===== src/rtl/exec_sequencer_pkg.sv =====
// Shared constants and types for the instruction-execution sequencer.
// Stage and ALU-operation encodings are common to the datapath blocks.
package exec_sequencer_pkg;

    localparam int MEMORY_DATA_BITS         = 8;
    localparam int MEMORY_ADDRESS_BITS      = 8;
    localparam int INSTRUCTION_POINTER_BITS = 8;
    localparam int JUMP_OFFSET_BITS         = 8;
    localparam int OPCODE_BITS              = 4;
    localparam int INSTR_WORDS_DEFAULT      = 2;

    // Low instruction field that carries either the immediate or the jump offset
    localparam int OPERAND_BITS = (MEMORY_ADDRESS_BITS > JUMP_OFFSET_BITS) ?
                                  MEMORY_ADDRESS_BITS : JUMP_OFFSET_BITS;

    typedef enum logic [2:0] {
        IDLE              = 3'd0,
        INSTR_FETCH_START = 3'd1,
        INSTR_FETCH_END   = 3'd2,
        REGISTER_FETCH    = 3'd3,
        EXECUTE           = 3'd4,
        REGISTER_WB       = 3'd5,
        LOAD_STAGE        = 3'd6,
        STORE_STAGE       = 3'd7
    } ExecutionStage;

    typedef enum logic [1:0] {
        REG_READ  = 2'd0,
        REG_WRITE = 2'd1,
        ADD       = 2'd2,
        SUB       = 2'd3
    } ALUOp;

    typedef enum logic [OPCODE_BITS-1:0] {
        OP_NOP   = 4'd0,
        OP_ADD   = 4'd1,
        OP_SUB   = 4'd2,
        OP_LOAD  = 4'd3,
        OP_STORE = 4'd4,
        OP_JMP   = 4'd5,
        OP_JZ    = 4'd6,
        OP_HALT  = 4'd7
    } Opcode;

    function automatic logic is_request_stage(input ExecutionStage s);
        return (s == INSTR_FETCH_START) || (s == LOAD_STAGE) || (s == STORE_STAGE);
    endfunction

endpackage


===== src/rtl/exec_sequencer_instr_decoder.sv =====
// Combinational instruction decode: opcode class, immediate, signed jump offset.
// Undefined opcodes decode as NOP with the illegal flag raised.
module exec_sequencer_instr_decoder
    import exec_sequencer_pkg::*;
(
    input  logic [OPCODE_BITS-1:0]              op_field_i,
    input  logic [OPERAND_BITS-1:0]             operand_i,
    output Opcode                               opcode_o,
    output logic [MEMORY_ADDRESS_BITS-1:0]      imm_o,
    output logic [INSTRUCTION_POINTER_BITS-1:0] offset_o,
    output logic                                illegal_o
);

    // Opcodes 8-15 are exactly those with the top opcode bit set
    assign illegal_o = op_field_i[OPCODE_BITS-1];
    assign opcode_o  = illegal_o ? OP_NOP : Opcode'(op_field_i);
    assign imm_o     = operand_i[MEMORY_ADDRESS_BITS-1:0];
    assign offset_o  = INSTRUCTION_POINTER_BITS'($signed(operand_i[JUMP_OFFSET_BITS-1:0]));

endmodule


===== src/rtl/exec_sequencer.sv =====
// Instruction-execution control unit: multi-word fetch, decode, register fetch,
// execute, write-back and load/store, with wait-state tolerance and bus timeout.
module exec_sequencer
    import exec_sequencer_pkg::*;
#(
    parameter int unsigned                          INSTR_WORDS = INSTR_WORDS_DEFAULT,
    parameter int unsigned                          INSTR_BITS  = INSTR_WORDS * MEMORY_DATA_BITS,
    parameter logic [INSTRUCTION_POINTER_BITS-1:0]  RESET_IP    = '0,
    parameter int unsigned                          MEM_TIMEOUT = 16
) (
    input  logic                                clk,
    input  logic                                reset,
    input  logic                                start,
    output logic                                mem_req,
    output logic                                mem_we,
    output logic [MEMORY_ADDRESS_BITS-1:0]      mem_addr,
    input  logic [MEMORY_DATA_BITS-1:0]         mem_rdata,
    input  logic                                mem_ready,
    output logic [INSTR_BITS-1:0]               instr,
    output logic [INSTRUCTION_POINTER_BITS-1:0] ip,
    output ExecutionStage                       stage,
    output logic                                rf_re,
    output logic                                rf_we,
    output ALUOp                                alu_op,
    input  logic                                alu_zero,
    output logic                                halted,
    output logic                                bus_error,
    output logic                                illegal
);

    localparam int unsigned WCW = (INSTR_WORDS > 1) ? $clog2(INSTR_WORDS) : 1;
    localparam int unsigned TMW = $clog2(MEM_TIMEOUT + 1);
    localparam logic [WCW-1:0] LAST_WORD = WCW'(INSTR_WORDS - 1);
    localparam logic [TMW-1:0] TMO_LAST  = TMW'(MEM_TIMEOUT - 1);
    localparam logic [INSTRUCTION_POINTER_BITS-1:0] IP_STEP =
        INSTRUCTION_POINTER_BITS'(INSTR_WORDS);

    ExecutionStage                       stage_q, stage_d;
    logic [INSTRUCTION_POINTER_BITS-1:0] ip_q, ip_d;
    logic [INSTR_BITS-1:0]               instr_q, instr_d;
    logic [WCW-1:0]                      word_cnt_q, word_cnt_d;
    logic [TMW-1:0]                      tmo_q, tmo_d;
    logic                                halted_q, halted_d;
    logic                                bus_error_q, bus_error_d;

    Opcode                               dec_op;
    logic [MEMORY_ADDRESS_BITS-1:0]      dec_imm;
    logic [INSTRUCTION_POINTER_BITS-1:0] dec_offset;
    logic                                dec_illegal;
    logic [INSTRUCTION_POINTER_BITS-1:0] fetch_addr;
    logic                                req_stage;
    logic                                timeout_hit;

    exec_sequencer_instr_decoder u_decoder (
        .op_field_i (instr_q[INSTR_BITS-1 -: OPCODE_BITS]),
        .operand_i  (instr_q[OPERAND_BITS-1:0]),
        .opcode_o   (dec_op),
        .imm_o      (dec_imm),
        .offset_o   (dec_offset),
        .illegal_o  (dec_illegal)
    );

    assign fetch_addr  = ip_q + INSTRUCTION_POINTER_BITS'(word_cnt_q);
    assign req_stage   = is_request_stage(stage_q);
    assign timeout_hit = req_stage && !mem_ready && (tmo_q == TMO_LAST);

    // Moore decode of stage; the LOAD write strobe alone is qualified by
    // mem_ready so the register file captures the data in the cycle it arrives.
    always_comb begin
        mem_req  = 1'b0;
        mem_we   = 1'b0;
        mem_addr = '0;
        rf_re    = 1'b0;
        rf_we    = 1'b0;
        alu_op   = REG_READ;
        illegal  = 1'b0;
        case (stage_q)
            INSTR_FETCH_START: begin
                mem_req  = 1'b1;
                mem_addr = MEMORY_ADDRESS_BITS'(fetch_addr);
            end
            REGISTER_FETCH: rf_re = 1'b1;
            EXECUTE: begin
                illegal = dec_illegal;
                if (dec_op == OP_ADD) begin
                    alu_op = ADD;
                end else if (dec_op == OP_SUB) begin
                    alu_op = SUB;
                end
            end
            REGISTER_WB: begin
                rf_we  = 1'b1;
                alu_op = REG_WRITE;
            end
            LOAD_STAGE: begin
                mem_req  = 1'b1;
                mem_addr = dec_imm;
                if (mem_ready) begin
                    rf_we  = 1'b1;
                    alu_op = REG_WRITE;
                end
            end
            STORE_STAGE: begin
                mem_req  = 1'b1;
                mem_we   = 1'b1;
                mem_addr = dec_imm;
            end
            default: ;
        endcase
    end

    always_comb begin
        stage_d     = stage_q;
        ip_d        = ip_q;
        instr_d     = instr_q;
        word_cnt_d  = word_cnt_q;
        halted_d    = halted_q;
        bus_error_d = bus_error_q;
        tmo_d       = '0;

        if (req_stage && !mem_ready) begin
            tmo_d = tmo_q + TMW'(1);
        end

        case (stage_q)
            IDLE: begin
                if (start) begin
                    stage_d     = INSTR_FETCH_START;
                    word_cnt_d  = '0;
                    halted_d    = 1'b0;
                    bus_error_d = 1'b0;
                end
            end
            INSTR_FETCH_START: begin
                if (mem_ready) begin
                    // Word 0 lands in the MSBs of the instruction register
                    for (int unsigned w = 0; w < INSTR_WORDS; w++) begin
                        if (word_cnt_q == WCW'(w)) begin
                            instr_d[INSTR_BITS-1-w*MEMORY_DATA_BITS -: MEMORY_DATA_BITS] = mem_rdata;
                        end
                    end
                    if (word_cnt_q == LAST_WORD) begin
                        stage_d = INSTR_FETCH_END;
                    end else begin
                        word_cnt_d = word_cnt_q + WCW'(1);
                    end
                end
            end
            INSTR_FETCH_END: begin
                ip_d    = ip_q + IP_STEP;
                stage_d = REGISTER_FETCH;
            end
            REGISTER_FETCH: stage_d = EXECUTE;
            EXECUTE: begin
                word_cnt_d = '0;
                case (dec_op)
                    OP_ADD, OP_SUB: stage_d = REGISTER_WB;
                    OP_LOAD:        stage_d = LOAD_STAGE;
                    OP_STORE:       stage_d = STORE_STAGE;
                    OP_JMP: begin
                        ip_d    = ip_q + dec_offset;
                        stage_d = INSTR_FETCH_START;
                    end
                    OP_JZ: begin
                        if (alu_zero) begin
                            ip_d = ip_q + dec_offset;
                        end
                        stage_d = INSTR_FETCH_START;
                    end
                    OP_HALT: begin
                        halted_d = 1'b1;
                        stage_d  = IDLE;
                    end
                    default: stage_d = INSTR_FETCH_START;
                endcase
            end
            REGISTER_WB: begin
                word_cnt_d = '0;
                stage_d    = INSTR_FETCH_START;
            end
            LOAD_STAGE, STORE_STAGE: begin
                if (mem_ready) begin
                    word_cnt_d = '0;
                    stage_d    = INSTR_FETCH_START;
                end
            end
            default: stage_d = IDLE;
        endcase

        if (timeout_hit) begin
            stage_d     = IDLE;
            halted_d    = 1'b1;
            bus_error_d = 1'b1;
            tmo_d       = '0;
        end
    end

    always_ff @(posedge clk) begin
        if (reset) begin
            stage_q     <= IDLE;
            ip_q        <= RESET_IP;
            instr_q     <= '0;
            word_cnt_q  <= '0;
            tmo_q       <= '0;
            halted_q    <= 1'b0;
            bus_error_q <= 1'b0;
        end else begin
            stage_q     <= stage_d;
            ip_q        <= ip_d;
            instr_q     <= instr_d;
            word_cnt_q  <= word_cnt_d;
            tmo_q       <= tmo_d;
            halted_q    <= halted_d;
            bus_error_q <= bus_error_d;
        end
    end

    assign instr     = instr_q;
    assign ip        = ip_q;
    assign stage     = stage_q;
    assign halted    = halted_q;
    assign bus_error = bus_error_q;

endmodule


===== config.mk =====
export PLATFORM = asap7
export DESIGN_NAME = exec_sequencer
export DESIGN_NICKNAME = d
export VERILOG_FILES = /design/src/rtl/exec_sequencer_pkg.sv /design/src/rtl/exec_sequencer_instr_decoder.sv /design/src/rtl/exec_sequencer.sv
export SDC_FILE = /design/constraint.sdc
export NUM_CORES = 1
export LEC_CHECK = 0
export BUFFER_PORTS_ARGS = -buffer_cell BUFx2_ASAP7_75t_R
export CORE_MARGIN = 1.5
export CORE_UTILIZATION = 50
export CORNER = WC
export DETAILED_ROUTE_END_ITERATION = 16
export HOLD_SLACK_MARGIN = 6.0
export PLACE_DENSITY_LB_ADDON = 0.08
export SKIP_LAST_GASP = 1
export SLEW_MARGIN = 5
export SYNTH_ARGS = -nofsm -noshare
export SYNTH_HDL_FRONTEND = slang
export SYNTH_SLANG_ARGS = --single-unit

===== constraint.sdc =====
# times in ps, capacitances in fF
create_clock -name clk -period 1080 [get_ports clk]
set_input_delay 54 -clock clk [delete_from_list [all_inputs] [get_ports clk]]
set_output_delay 54 -clock clk [all_outputs]
set_load 1 [all_outputs]

==> impl_metrics.env, run 1 <==
export IMPL_outcome="complete, no violations"
export IMPL_syn_area_per_cell_um2=0.1172
export IMPL_ys_ff_latch=35
export IMPL_track_usage_pct=7.006
export IMPL_finalInstanceArea_um2=39.58
export IMPL_syn_num_nets=330
export IMPL_fin_nets=344
export IMPL_worst_setup_path_type="register to primary output"
export IMPL_nFillCells=438
export IMPL_clk_latency_ps=80
export IMPL_worst_pin_slew_ps=228.7
export IMPL_critPathRequiredTime_ps=1026
export IMPL_fin_crit_sh_pct=56.56
export IMPL_rows=31
export IMPL_hold_path_class="primary input to register"
export IMPL_final_cell_mix="BUFx2, INVx1, DFFHQNx1"
export IMPL_wl_m4_um=65
export IMPL_drc=0
export IMPL_synth_cell_type_count=35
export IMPL_cp_endpoint="mem_addr[7]"
export IMPL_dr_first_iter_drc_count=82
export IMPL_drtAntennaViolNets=0
export IMPL_min_period_ps=610.9
export IMPL_worst_hold_slack_ps=9.389
export IMPL_die_area_um2=134.7
export IMPL_fp_dieH_um=11.61
export IMPL_p_leak_nw=554.2
export IMPL_fmax_mhz=1637
export IMPL_hold_viol_final=0
export IMPL_startpoint="ip[2]"
export IMPL_grt_max_degree=25
export IMPL_ys_warn_count=1
export IMPL_drtPass1Iterations=4
export IMPL_synth_area_leaders="DFFHQNx1, OA211x2, BUFx2, NAND2x1, OR3x1"
export IMPL_drt_wirelength_per_cell_um=1.995
export IMPL_max_slew_margin_rel_pct=28.53
export IMPL_clk_pin_slew_ps=50
export IMPL_via_count=2757
export IMPL_wl_m2_um=300
export IMPL_initial_core_util_pct=51.55
export IMPL_rsz0062_at_grt="no"
export IMPL_cts_tree="built"
export IMPL_crit_arrival_ps=557
export IMPL_cts_buffers=5
export IMPL_fin_setup_tns_ps=0
export IMPL_path_max_fanout=13
export IMPL_dpl_hpwl_um=617
export IMPL_cts_setup_buffers=0
export IMPL_cts_repair_resized=0
export IMPL_rrSetupSlack_ps=548
export IMPL_cp_end_kind="primary output"
export IMPL_port_buffers=56
export IMPL_startpoint_type="register"
export IMPL_syn_inst=316
export IMPL_reg2reg_depth=8
export IMPL_gp_congestion=0.5510
export IMPL_final_common_cell="BUFx2"
export IMPL_cts_hold_buffers=0
export IMPL_viasPerCell=7.015
export IMPL_reg2reg_to="ip[6]"
export IMPL_cts_num_sinks=35
export IMPL_coreArea_um2=71.86
export IMPL_synth_seq_area_share_pct=27.55
export IMPL_cts_max_level=2
export IMPL_antenna_cells=0
export IMPL_area_growth_pct=6.847
export IMPL_clock_root_buffer="BUFx2"
export IMPL_drv_slew=0
export IMPL_route_m3_wl_um=385
export IMPL_die_w_um=11.61
export IMPL_drive_above_1_share_pct=42.30
export IMPL_synth_area_um2=37.05
export IMPL_cts_max_path_buffers=2
export IMPL_ioPinCount=57
export IMPL_r2r_start="ip[1]"
export IMPL_cellPowerDensity_mw_per_mm2=1660
export IMPL_skew_ps=9.864
export IMPL_drt_total_wl_um=784
export IMPL_overflow=0
export IMPL_peakVddDrop_mv=0.4996
export IMPL_setup_violations=0
export IMPL_max_cap_violations=0
export IMPL_place_area_um2=38.93
export IMPL_yosysTopAreaCell="DFFHQNx1"
export IMPL_synth_top_area_share_pct=27.55
export IMPL_grt_pass1_vias=2572
export IMPL_grt_pass1_wl_mm=1.242
-- sequential cells by signal (all words and copies together) (netlist names) --
register    flops
instr          16
word_cnt_q      1
stage           3
tmo_q           5
halted          1
ip              8
bus_error       1
-- synth_stat cells --
cell type  instances
BUFx6f             4
AND3x1            10
MAJx2              4
AOI221x1           1
BUFx3              7
FAx1               1
AND5x1             1
AO221x1            1
OR4x1              1
AOI21x1            2
OR5x2              1
OR3x1             19
OAI22x1            1
BUFx4f             1
OAI21x1            6
AO21x1            14
NAND2x1           29
NOR2x1            12
OA222x2            1
DFFHQNx1          35
OA21x2             6
AO32x1            11
XNOR2x2           10
INVx1             35
AOI211x1           5
OR2x2              8
INVx2              1
BUFx2             37
XOR2x2             7
AO33x2             1
AND4x1             6
AOI22x1            1
OA211x2           25
AO211x2            1
AND2x2            11
-- metrics by stage --
stage          utilization, %  instances  total power, mW  worst slack (ps)
5_1_grt                 55.08        393          0.06749             453.9
3_3_place_gp            54.17        385          0.05008             566.1
3_5_place_dp            54.17        385          0.05008             562.1
6_report                55.08        393          0.06571             469.1
2_1_floorplan               -        316          0.04812             599.7
4_1_cts                 55.08        393          0.06577             472.0
-- critical path, cell delays in order, from the launching register on --
cell	delay (ps)
DFFHQNx1	145
OR4x1	85
OR3x1	65
OR3x1	56
XNOR2x2	43
AO32x1	49
BUFx2	34
-- where the power goes --
| group | leakage (nW) | switching [mW] | total, mW | internal [mW] |
|---|---|---|---|---|
| registers | 89.9 | 0.00251 | 0.0349 | 0.0323 |
| clock network | 9.31 | 0.0107 | 0.0170 | 0.00621 |
| logic | 455 | 0.00637 | 0.0139 | 0.00706 |
| total | 554 | 0.0196 | 0.0657 | 0.0455 |
-- final cells by class --
cell class / instances / area [um^2] / area share [%]
flip-flops and latches: 35 / 10.21 / 25.78
repair buffers: 56 / 4.082 / 10.31
well taps: 62 / 1.808 / 4.567
inverters: 36 / 1.589 / 4.015
clock buffers: 7 / 0.5540 / 1.400
clock inverters: 1 / 0.1021 / 0.2578
multi-input cells: 196 / 21.24 / 53.66
-- worst min path at each step --
stage / start / endpoint / slack (ps) / cells past startpoint
CTS: reset / ip[4] / 10 / 2
detailed placement: halted / halted / 88 / 1
global placement: halted / halted / 87 / 1
finish: reset / ip[4] / 9 / 2
floorplan: mem_ready / stage[1] / 82 / 2
global route: reset / ip[4] / 8 / 2
-- metal layers --
layer	up-vias	global-route usage (%)	part of all wire [%]
M6	0	0	0
M1	1082	-	-
M7	-	0	0
M2	1488	15.22	38
M4	42	2.645	8.3
M5	0	2.032	4.1
M3	145	14.14	49
-- kinds of logic (layout without fill, tap and decap cells) --
kind of cell	Yosys count	in the layout	synth area share, %
xor gates and xnor gates	17	17	7.359
buffers and inverters	85	100	15.11
DFF	35	35	27.55
adders and majority gates	5	5	1.968
AOI/OAI and AO/OA	76	76	24.40
and+or+nand+nor	98	98	23.61
Power figures use the tool's default switching activity.
==> run 2, diff against run 1 <==
ABC_AREA = 1   (was unset)
clock period = 568 ps   (was 1080 ps; I/O delays follow)
==> run 2 against run 1 <==
Clock power grew 110%. Non-clock buffer count grew 6. Highest routed layer unchanged. Global-route usage shrank 0.28 points. Worst hold slack gained 14 ps. Synthesized cell count grew 16%. Register-to-register slack lost 460 ps. Critical path type unchanged.
==> impl_metrics.env, run 2 <==
export IMPL_clock_power_share_pct=18.6
export IMPL_track_usage_pct=6.727
export IMPL_whs_endpoint="instr[8]"
export IMPL_max_slew_margin_rel_pct=48.27
export IMPL_fmax_mhz=1863
export IMPL_cellPowerDensity_mw_per_mm2=4337
export IMPL_drive_above_1_share_pct=34.42
export IMPL_synth_area_um2=40.81
export IMPL_synth_area_leaders="DFFHQNx1, NAND2x1, INVx1, AOI21x1, NOR2x1"
export IMPL_syn_area_per_cell_um2=0.1112
export IMPL_reg2reg_to="ip[6]"
export IMPL_synthArstFlopShare_pct=0
export IMPL_crit_arrival_ps=508
export IMPL_syn_num_nets=381
export IMPL_cts_tree="built"
export IMPL_drc=0
export IMPL_cts_max_level=2
export IMPL_die_w_um=12.03
export IMPL_fp_dieH_um=12.03
export IMPL_startpoint_type="register"
export IMPL_rsz0062_at_grt="no"
export IMPL_multiInputGateArea_um2=24.01
export IMPL_synth_top_area_share_pct=25.01
export IMPL_fin_crit_sh_pct=94.48
export IMPL_min_period_ps=536.6
export IMPL_port_buffers=56
export IMPL_cts_num_sinks=35
export IMPL_ys_ff_latch=35
export IMPL_setup_violations=0
export IMPL_rrSetupSlack_ps=85
export IMPL_drtPass1Iterations=2
export IMPL_area_growth_pct=9.183
export IMPL_grt_pass1_vias=2685
export IMPL_syn_inst=367
export IMPL_viasPerCell=6.213
export IMPL_antenna_cells=0
export IMPL_hold_viol_final=0
export IMPL_p_leak_nw=600.5
export IMPL_hold_depth=4
export IMPL_dpl_hpwl_um=668.7
export IMPL_grt_pass1_wl_mm=1.285
export IMPL_drtAntennaViolNets=0
export IMPL_clk_pin_slew_ps=59
export IMPL_hp_start="mem_rdata[0]"
export IMPL_die_area_um2=144.8
export IMPL_cp_end_kind="primary output"
export IMPL_swShare_pct=37.27
export IMPL_cts_buffers=5
export IMPL_critPathRequiredTime_ps=540
export IMPL_clock_root_buffer="BUFx2"
export IMPL_path_max_fanout=8
export IMPL_outcome="complete, no violations"
export IMPL_final_cell_mix="BUFx2, INVx1, NAND2x1"
export IMPL_grt_max_degree=18
export IMPL_gp_congestion=0.5414
export IMPL_fin_setup_tns_ps=0
export IMPL_yosysMostFrequentCell="INVx1"
export IMPL_dr_first_iter_drc_count=33
export IMPL_fin_nets=411
export IMPL_power_mw=0.1932
export IMPL_overflow=0
export IMPL_max_cap_violations=0
export IMPL_coreArea_um2=80.35
export IMPL_initial_core_util_pct=50.79
export IMPL_final_instance_count_excl_fill=464
export IMPL_ioPinCount=57
export IMPL_peakVddDrop_mv=1.623
export IMPL_placed_cells=451
export IMPL_final_seq_area_um2=10.21
export IMPL_worst_setup_path_type="register to primary output"
export IMPL_p_sw_mw=0.07202
export IMPL_worst_pin_slew_ps=165.5
export IMPL_synth_cell_type_count=30
export IMPL_via_count=2883
export IMPL_nFillCells=488
export IMPL_power_internal_mw=0.1206
export IMPL_largest_reg_flops=16
export IMPL_drt_total_wl_um=802
export IMPL_final_common_cell="BUFx2"
export IMPL_yosysTopAreaCell="DFFHQNx1"
export IMPL_drv_slew=0
export IMPL_rows=33
export IMPL_drt_wirelength_per_cell_um=1.728
export IMPL_netlist_top_cells_count="INVx1, NAND2x1, DFFHQNx1, BUFx2, NOR2x1"
export IMPL_p_comb_share_pct=40.2
export IMPL_cts_max_path_buffers=2
export IMPL_ys_warn_count=1
export IMPL_clk_latency_ps=81
export IMPL_skew_ps=10.70
export IMPL_synth_seq_area_share_pct=25.01
export IMPL_r2r_start="stage[1]"
export IMPL_reg2reg_depth=7
export IMPL_pwr_share_seq_pct=41.2
export IMPL_synth_flop_cell="DFFHQNx1"
export IMPL_hold_path_class="primary input to register"
==> run 2: cell types whose count changed after synthesis, sizes merged, moves of 6 or more <==
cell	delta
NAND2	+19
AND3	+8
AOI21	+20
BUF	-10
NOR2	+20
AND4	-6
AO21	+9
OA211	-6
OR2	-8
OR3	-17
OAI21	+7
INV	+32
XOR2	+6
==> run 2: how the worst max path moves through the flow <==
stage | end | cells after the start | slack, ps | from
finish | mem_addr[4] | 6 | 31 | ip[1]
global placement | ip[6] | 7 | 104 | stage[1]
CTS | mem_addr[4] | 6 | 30 | ip[1]
detailed placement | ip[7] | 7 | 92 | stage[1]
global route | mem_addr[4] | 6 | 9 | ip[1]
floorplan | ip[2] | 8 | 170 | ip[1]
==> run 2: cell families (layout without fill, tap and decap cells) <==
| kind of cell | Yosys count | count (layout) | share of synthesized area (%) |
|---|---|---|---|
| compound gates | 95 | 95 | 26.01 |
| xor+xnor | 18 | 18 | 7.074 |
| fa+ha+maj | 1 | 1 | 0.5002 |
| buf+inv | 107 | 138 | 16.15 |
| flops | 35 | 35 | 25.01 |
| simple gates | 111 | 111 | 25.26 |
==> run 2: final cells by class <==
cell class,instances,share of cell area [%]
multi-input combinational,225,53.89
clock buffer,7,1.538
clock inverter,1,0.1636
sequential,35,22.91
timing repair buffer,62,10.14
tap,66,4.319
inverter,68,7.035
==> run 2: metrics by stage <==
stage | util (%) | area (um^2) | hold slack (ps) | setup slack, ps
after global placement | 54.06 | 43.43 | 76.11 | 104.5
final | 55.45 | 44.56 | 23.16 | 31.37
after detailed placement | 54.06 | 43.43 | 76.53 | 92.00
after floorplan | - | 40.81 | 45.13 | 170.4
after CTS | 55.36 | 44.48 | 8.388 | 30.26
after global routing | 55.45 | 44.56 | 15.34 | 8.580
==> run 2: repair_timing <==
item | in CTS | in global routing
hold buffers | 4 | 1
endpoints found under the hold margin | 4 | 1
gates resized for setup | 0 | 0
setup buffers | 0 | 0
==> run 2: per-layer routing <==
layer	wire length, um	global-route usage (%)	vias to the layer above
M7	0	0	-
M6	0	0	0
M5	27	1.698	0
M4	62	2.595	33
M3	375	13.10	124
M2	337	15.29	1521
M1	-	-	1205
==> run 2: worst max-delay path, stage by stage (launching register included) <==
cell      delay [ps]
DFFHQNx1         141
NOR2x1            69
NAND2x1           49
NOR2x1            36
XOR2x2            49
AO32x1            48
BUFx2             32
==> run 2: power by group through the flow <==
stage / registers (mW) / logic, mW / clock network [mW]
finish: 0.0796 / 0.0777 / 0.0360
floorplan: 0.0778 / 0.0732 / 0
CTS: 0.0796 / 0.0784 / 0.0365
global route: 0.0802 / 0.0819 / 0.0387
global placement: 0.0822 / 0.0774 / 0
detailed placement: 0.0823 / 0.0776 / 0
